### src/rtl/multicycle_cpu_pkg.sv
// rtl/multicycle_cpu_pkg.sv - encodings, state/ALU enums and instruction classifier for multicycle_cpu
package multicycle_cpu_pkg;

    localparam logic [6:0] OP_REG    = 7'b0110011;
    localparam logic [6:0] OP_IMM    = 7'b0010011;
    localparam logic [6:0] OP_LOAD   = 7'b0000011;
    localparam logic [6:0] OP_STORE  = 7'b0100011;
    localparam logic [6:0] OP_BRANCH = 7'b1100011;

    localparam logic [2:0] F3_ADD = 3'b000;
    localparam logic [2:0] F3_AND = 3'b111;
    localparam logic [2:0] F3_OR  = 3'b110;
    localparam logic [2:0] F3_W   = 3'b010;
    localparam logic [2:0] F3_BEQ = 3'b000;

    localparam logic [6:0] F7_BASE = 7'b0000000;
    localparam logic [6:0] F7_ALT  = 7'b0100000;
    localparam logic [6:0] F7_MUL  = 7'b0000001;

    typedef enum logic [2:0] {IDLE, FETCH, DECODE, EXEC, MEM, WB} state_e;
    typedef enum logic [2:0] {ALU_ADD, ALU_SUB, ALU_AND, ALU_OR, ALU_MUL} alu_op_e;
    typedef enum logic [2:0] {K_REG, K_ADDI, K_LOAD, K_STORE, K_BEQ, K_ILLEGAL} insn_kind_e;

    typedef struct packed {
        insn_kind_e kind;
        alu_op_e    op;
    } decoded_t;

    // Anything not matched exactly stays K_ILLEGAL and executes as a NOP.
    function automatic decoded_t decode(input logic [31:0] ir);
        decoded_t d;
        d.kind = K_ILLEGAL;
        d.op   = ALU_ADD;
        case (ir[6:0])
            OP_REG: begin
                case ({ir[31:25], ir[14:12]})
                    {F7_BASE, F3_ADD}: begin d.kind = K_REG; d.op = ALU_ADD; end
                    {F7_ALT,  F3_ADD}: begin d.kind = K_REG; d.op = ALU_SUB; end
                    {F7_BASE, F3_AND}: begin d.kind = K_REG; d.op = ALU_AND; end
                    {F7_BASE, F3_OR}:  begin d.kind = K_REG; d.op = ALU_OR;  end
                    {F7_MUL,  F3_ADD}: begin d.kind = K_REG; d.op = ALU_MUL; end
                    default: ;
                endcase
            end
            OP_IMM:    if (ir[14:12] == F3_ADD) d.kind = K_ADDI;
            OP_LOAD:   if (ir[14:12] == F3_W)   d.kind = K_LOAD;
            OP_STORE:  if (ir[14:12] == F3_W)   d.kind = K_STORE;
            OP_BRANCH: if (ir[14:12] == F3_BEQ) d.kind = K_BEQ;
            default: ;
        endcase
        return d;
    endfunction

endpackage

### src/rtl/multicycle_cpu_regfile.sv
// rtl/multicycle_cpu_regfile.sv - NREG x XLEN register file, two async reads, one sync write, x0 tied to zero
module multicycle_cpu_regfile #(
    parameter int XLEN = 32,
    parameter int NREG = 32
) (
    input  logic                     clk,
    input  logic                     rst_n,
    input  logic [$clog2(NREG)-1:0]  raddr1,
    input  logic [$clog2(NREG)-1:0]  raddr2,
    output logic [XLEN-1:0]          rdata1,
    output logic [XLEN-1:0]          rdata2,
    input  logic                     we,
    input  logic [$clog2(NREG)-1:0]  waddr,
    input  logic [XLEN-1:0]          wdata
);

    logic [XLEN-1:0] regs [NREG];

    always_ff @(posedge clk or negedge rst_n) begin
        if (!rst_n) begin
            for (int i = 0; i < NREG; i++) regs[i] <= '0;
        end else if (we && waddr != '0) begin
            regs[waddr] <= wdata;
        end
    end

    assign rdata1 = (raddr1 == '0) ? '0 : regs[raddr1];
    assign rdata2 = (raddr2 == '0) ? '0 : regs[raddr2];

endmodule

### src/rtl/multicycle_cpu.sv
// rtl/multicycle_cpu.sv - multi-cycle RV32-subset core with handshaked instruction and data memory ports
module multicycle_cpu
    import multicycle_cpu_pkg::*;
#(
    parameter int              XLEN     = 32,
    parameter int              NREG     = 32,
    parameter logic [XLEN-1:0] PC_RESET = '0
) (
    input  logic            clk_i,
    input  logic            rst_i,
    input  logic            start_i,
    output logic            imem_req_o,
    output logic [XLEN-1:0] imem_addr_o,
    input  logic            imem_ready_i,
    input  logic [31:0]     imem_rdata_i,
    output logic            dmem_req_o,
    output logic            dmem_we_o,
    output logic [XLEN-1:0] dmem_addr_o,
    output logic [XLEN-1:0] dmem_wdata_o,
    input  logic            dmem_ready_i,
    input  logic [XLEN-1:0] dmem_rdata_i,
    output logic            retire_o,
    output logic            illegal_o
);

    localparam int RW = $clog2(NREG);

    state_e          state, state_nxt, resume;
    logic [XLEN-1:0] pc, pc_plus4;
    logic [31:0]     ir;
    logic [XLEN-1:0] a_q, b_q, imm_q, alu_q, ld_q;
    logic [XLEN-1:0] imm, op_b, alu_out, wb_data;
    logic [XLEN-1:0] rf_rdata1, rf_rdata2;
    logic            rf_we;
    decoded_t        dec;

    assign dec      = decode(ir);
    assign pc_plus4 = pc + XLEN'(4);

    always_comb begin
        imm = {{(XLEN-12){ir[31]}}, ir[31:20]};
        case (ir[6:0])
            OP_STORE:  imm = {{(XLEN-12){ir[31]}}, ir[31:25], ir[11:7]};
            OP_BRANCH: imm = {{(XLEN-13){ir[31]}}, ir[31], ir[7], ir[30:25], ir[11:8], 1'b0};
            default: ;
        endcase
    end

    // addi/lw/sw use the immediate; beq compares the raw register pair instead.
    assign op_b = (dec.kind == K_REG) ? b_q : imm_q;

    always_comb begin
        alu_out = a_q + op_b;
        case (dec.op)
            ALU_SUB: alu_out = a_q - op_b;
            ALU_AND: alu_out = a_q & op_b;
            ALU_OR:  alu_out = a_q | op_b;
            ALU_MUL: alu_out = a_q * op_b;
            default: ;
        endcase
    end

    assign resume = start_i ? FETCH : IDLE;

    always_comb begin
        state_nxt = state;
        case (state)
            IDLE:   if (start_i) state_nxt = FETCH;
            FETCH:  if (imem_ready_i) state_nxt = DECODE;
            DECODE: state_nxt = EXEC;
            EXEC: begin
                case (dec.kind)
                    K_REG, K_ADDI:   state_nxt = WB;
                    K_LOAD, K_STORE: state_nxt = MEM;
                    default:         state_nxt = resume;
                endcase
            end
            MEM:    if (dmem_ready_i) state_nxt = (dec.kind == K_STORE) ? resume : WB;
            WB:     state_nxt = resume;
            default: state_nxt = IDLE;
        endcase
    end

    always_ff @(posedge clk_i or negedge rst_i) begin
        if (!rst_i) begin
            state <= IDLE;
            pc    <= PC_RESET;
            ir    <= '0;
            a_q   <= '0;
            b_q   <= '0;
            imm_q <= '0;
            alu_q <= '0;
            ld_q  <= '0;
        end else begin
            state <= state_nxt;
            case (state)
                FETCH: if (imem_ready_i) ir <= imem_rdata_i;
                DECODE: begin
                    a_q   <= rf_rdata1;
                    b_q   <= rf_rdata2;
                    imm_q <= imm;
                end
                EXEC: begin
                    alu_q <= alu_out;
                    if (dec.kind == K_BEQ)
                        pc <= (a_q == b_q) ? pc + imm_q : pc_plus4;
                    else if (dec.kind == K_ILLEGAL)
                        pc <= pc_plus4;
                end
                MEM: begin
                    if (dmem_ready_i) begin
                        ld_q <= dmem_rdata_i;
                        if (dec.kind == K_STORE) pc <= pc_plus4;
                    end
                end
                WB: pc <= pc_plus4;
                default: ;
            endcase
        end
    end

    assign rf_we   = (state == WB);
    assign wb_data = (dec.kind == K_LOAD) ? ld_q : alu_q;

    multicycle_cpu_regfile #(.XLEN(XLEN), .NREG(NREG)) u_regfile (
        .clk    (clk_i),
        .rst_n  (rst_i),
        .raddr1 (ir[15 +: RW]),
        .raddr2 (ir[20 +: RW]),
        .rdata1 (rf_rdata1),
        .rdata2 (rf_rdata2),
        .we     (rf_we),
        .waddr  (ir[7 +: RW]),
        .wdata  (wb_data)
    );

    // Request buses come straight from registers, so they hold still across wait states.
    assign imem_req_o   = (state == FETCH);
    assign imem_addr_o  = pc;
    assign dmem_req_o   = (state == MEM);
    assign dmem_we_o    = dmem_req_o && (dec.kind == K_STORE);
    assign dmem_addr_o  = alu_q;
    assign dmem_wdata_o = b_q;

    assign retire_o  = (state == WB)
                    || (state == EXEC && dec.kind == K_BEQ)
                    || (state == MEM && dmem_ready_i && dec.kind == K_STORE);
    assign illegal_o = (state == EXEC) && (dec.kind == K_ILLEGAL);

endmodule

### config.mk
export PLATFORM = asap7
export DESIGN_NAME = multicycle_cpu
export DESIGN_NICKNAME = d
export VERILOG_FILES = /design/src/rtl/multicycle_cpu_pkg.sv /design/src/rtl/multicycle_cpu_regfile.sv /design/src/rtl/multicycle_cpu.sv
export SDC_FILE = /design/constraint.sdc
export NUM_CORES = 2
export LEC_CHECK = 0
export BUFFER_PORTS_ARGS = -buffer_cell BUFx2_ASAP7_75t_R
export CAP_MARGIN = 25
export CELL_PAD_IN_SITES_DETAIL_PLACEMENT = 0
export CELL_PAD_IN_SITES_GLOBAL_PLACEMENT = 2
export CORE_MARGIN = 2
export CORE_UTILIZATION = 46
export CORNER = BC
export DETAILED_ROUTE_END_ITERATION = 16
export PLACE_DENSITY = 0.95
export SYNTH_ARGS = -nofsm -noshare
export SYNTH_HDL_FRONTEND = slang
export SYNTH_SLANG_ARGS = --single-unit
### constraint.sdc
# times in ps, capacitances in fF
create_clock -name clk_i -period 2210 [get_ports clk_i]
set_input_delay 331.5 -clock clk_i [delete_from_list [all_inputs] [get_ports clk_i]]
set_output_delay 331.5 -clock clk_i [all_outputs]
set_load 5 [all_outputs]
==> results.toml <==
[worst_setup_path]
path_class = "flip-flop to flip-flop"
required_ps = 2274
cp_common_cell = "XNOR2x2"
r2r-end = "dmem_addr_o[31]"
start_kind = "flip-flop"
reg2reg_slack_ps = 1005
cp_slowest_cell = "NAND2x1"
arrival_ps = 1269
cp-end-kind = "flip-flop"
rr_worst_depth = 30
crit_fanout = 27
r2r_start = "imm_q[12]"
slowest_delay_ps = 122

[timing]
setup_viol = 0
hold_viol = 0
clock_skew_ps = 16.3
fin_crit_sh = 0.545
period_minus_slack_ps = 1205
max_freq_mhz = 830
relSlewSlack = -0.167
rsz0062_at_grt = "no"
worst_slack_ps = 1005
slew_viol_final = 49
tightest_slew_ps = 373
tns_ps = 0

[detailed_routing]
m2_length_um = 13900
drt-total-wl_um = 42500
vias = 108000
postRouteAntennaNets = 0
wl_m3_um = 21000
drtIter0Drc = 2987
via_per_inst = 8.77
wl_per_cell_um = 3.46
drc_errors = 0
dr.pass1.iters = 5
dr_wl_m4_um = 6540

[placement]
dpl_worst_slack_ps = 1034
dpl.hpwl_um = 27100
portBuffers = 169
gp_congestion = 0.640

[floorplanning]
std_cell_rows = 202
die_h_um = 58.8
dieWidth_um = 58.8
start_util = 0.463
core_mm2 = 0.00299
pin_count = 170
die-area_mm2 = 0.00346

[clocking]
clk_pin_slew_ps = 15
clockRootBuffer = "BUFx16f"
cts_tree = "built"
clock_latency_ps = 91
cts-buffers-inserted = 69
clock-sinks = 1200
post-cts-setup-buffers = 0
cts_resized = 0
cts_buffer_depth = 3
hold_buffers = 0
htreeDepth = 3

[yosys]
synth_cell_types = 54
syn_area_per_cell_um2 = 0.125
synth_seq_area_share = 0.329
yosys_warnings = 1
ys_ff_latch = 1200
synthArstFlopShare = 1.00
syn_inst = 11100
synth_area_mm2 = 0.00138
synth-main-ff-cell = "DFFASRHQNx1"

[min_path]
min_path_cells = 1
hold_path.class = "flip-flop to flip-flop"
min_from = "dmem_addr_o[19]"
min_to = "dmem_addr_o[19]"

[finish]
antenna_cells = 0
final.fill_count = 15200
final_cell_mix = "AO21x1 (2246), NOR2x1 (1564), DFFASRHQNx1 (1200), TIEHIx1 (1200), INVx1 (1006)"
drive_above_1_share = 0.233
syn_to_final_growth_pct = 4.80
mostFrequentLayoutCell = "AO21x1"
fin_nets = 12100
utilization = 0.485

[outcome]
outcome = "finished with violations"
violations = "max-slew violations"

[global_routing]
grt_pass1_wl_um = 60400
track_usage = 0.142
grt_max_degree = 143
overflow = 0
grt_pass1_vias = 93400

[job]
max_cap_violations = 0
## cell type report
| type | instances | area, µm² | share of cell area |
|---|---|---|---|
| Clock buffer | 100 | 36.1 | 0.0249 |
| Multi-Input combinational cell | 7824 | 809 | 0.559 |
| Inverter | 1015 | 44.6 | 0.0308 |
| Timing Repair Buffer | 320 | 28.9 | 0.0200 |
| Tap cell | 608 | 17.7 | 0.0122 |
| Clock inverter | 25 | 4.53 | 0.00313 |
| Tie cell | 1200 | 52.5 | 0.0362 |
| Sequential cell | 1200 | 455 | 0.314 |
## kinds of logic after synthesis
logic type               Yosys count  share of synthesized area
flip-flops                      1200                      0.329
other                              1                  0.0000317
AO/OA/AOI/OAI                   3523                      0.253
AND/OR/NAND/NOR                 3434                      0.221
buffers and inverters           2027                     0.0859
XOR/XNOR                         374                     0.0434
adder cells (fa/ha/maj)          493                     0.0677
## registers in the layout, indices dropped and copies added (netlist names)
register	flops
ld_q	32
imm_q	13
dmem_addr_o	32
a_q	32
ir	32
u_regfile.regs	992
imem_addr_o	32
state	3
dmem_wdata_o	32
## per-layer routing
metal	vias up	GRT usage	share of wire
M5	14	0.0231	0.024
M4	684	0.0432	0.15
M1	35700	-	-
M2	61800	0.327	0.33
M7	-	0.000744	0.00066
M6	6	0	0.000094
M3	9569	0.297	0.49
## per-stage QoR
step	hold slack (ps)	instance area, µm²	instances
finish	38.7	1450	12300
global placement	38.5	1410	12200
global route	40.2	1450	12300
floorplan	37.2	1430	12300
detailed placement	38.5	1410	12200
CTS	38.8	1450	12300
## worst max path at each step
stage	slack, ps	depth (start not counted)	end	start
after floorplan	1266	38	dmem_addr_o[31]	ir[5]
after global placement	1018	30	dmem_addr_o[31]	imm_q[12]
after detailed placement	1034	30	dmem_addr_o[31]	imm_q[12]
after CTS	1019	30	dmem_addr_o[31]	imm_q[12]
after global routing	982	30	dmem_addr_o[31]	imm_q[12]
final	1005	30	dmem_addr_o[31]	imm_q[12]
## worst max-delay path: cells and delay by family, from the launching register on
family,cells,cell delay [ps]
fa+ha+maj,8,347
xor+xnor,10,236
simple gates,5,200
buf+inv,4,148
compound gates,3,121
flops,1,103
## Yosys cell counts, types with 8 or more instances
master	instances	area (µm²)
AND2x2	585	51.2
AND3x1	157	13.7
AND4x1	34	3.47
AND5x1	17	1.98
AO21x1	2247	197
AO221x1	13	1.90
AO22x1	11	1.44
AO32x1	20	2.33
AOI211x1	8	1.40
AOI21x1	76	8.86
AOI22x1	10	1.46
BUFx2	994	72.5
BUFx3	10	0.875
DFFASRHQNx1	1200	455
FAx1	396	80.8
INVx1	1014	44.4
MAJx2	97	12.7
NAND2x1	457	40.0
NAND3x1	13	2.08
NOR2x1	1565	137
NOR3x1	9	1.44
OA211x2	754	87.9
OA21x2	145	14.8
OA22x2	20	2.92
OAI21x1	119	13.9
OAI22x1	69	10.1
OR2x2	232	20.3
OR3x1	300	26.2
OR4x1	42	4.29
OR5x1	15	1.75
XNOR2x2	243	39.0
XOR2x2	130	20.8
Power is left out: the tool's default activity adds up to more than one toggle a clock period on the data nets, which glitch-free logic cannot reach.
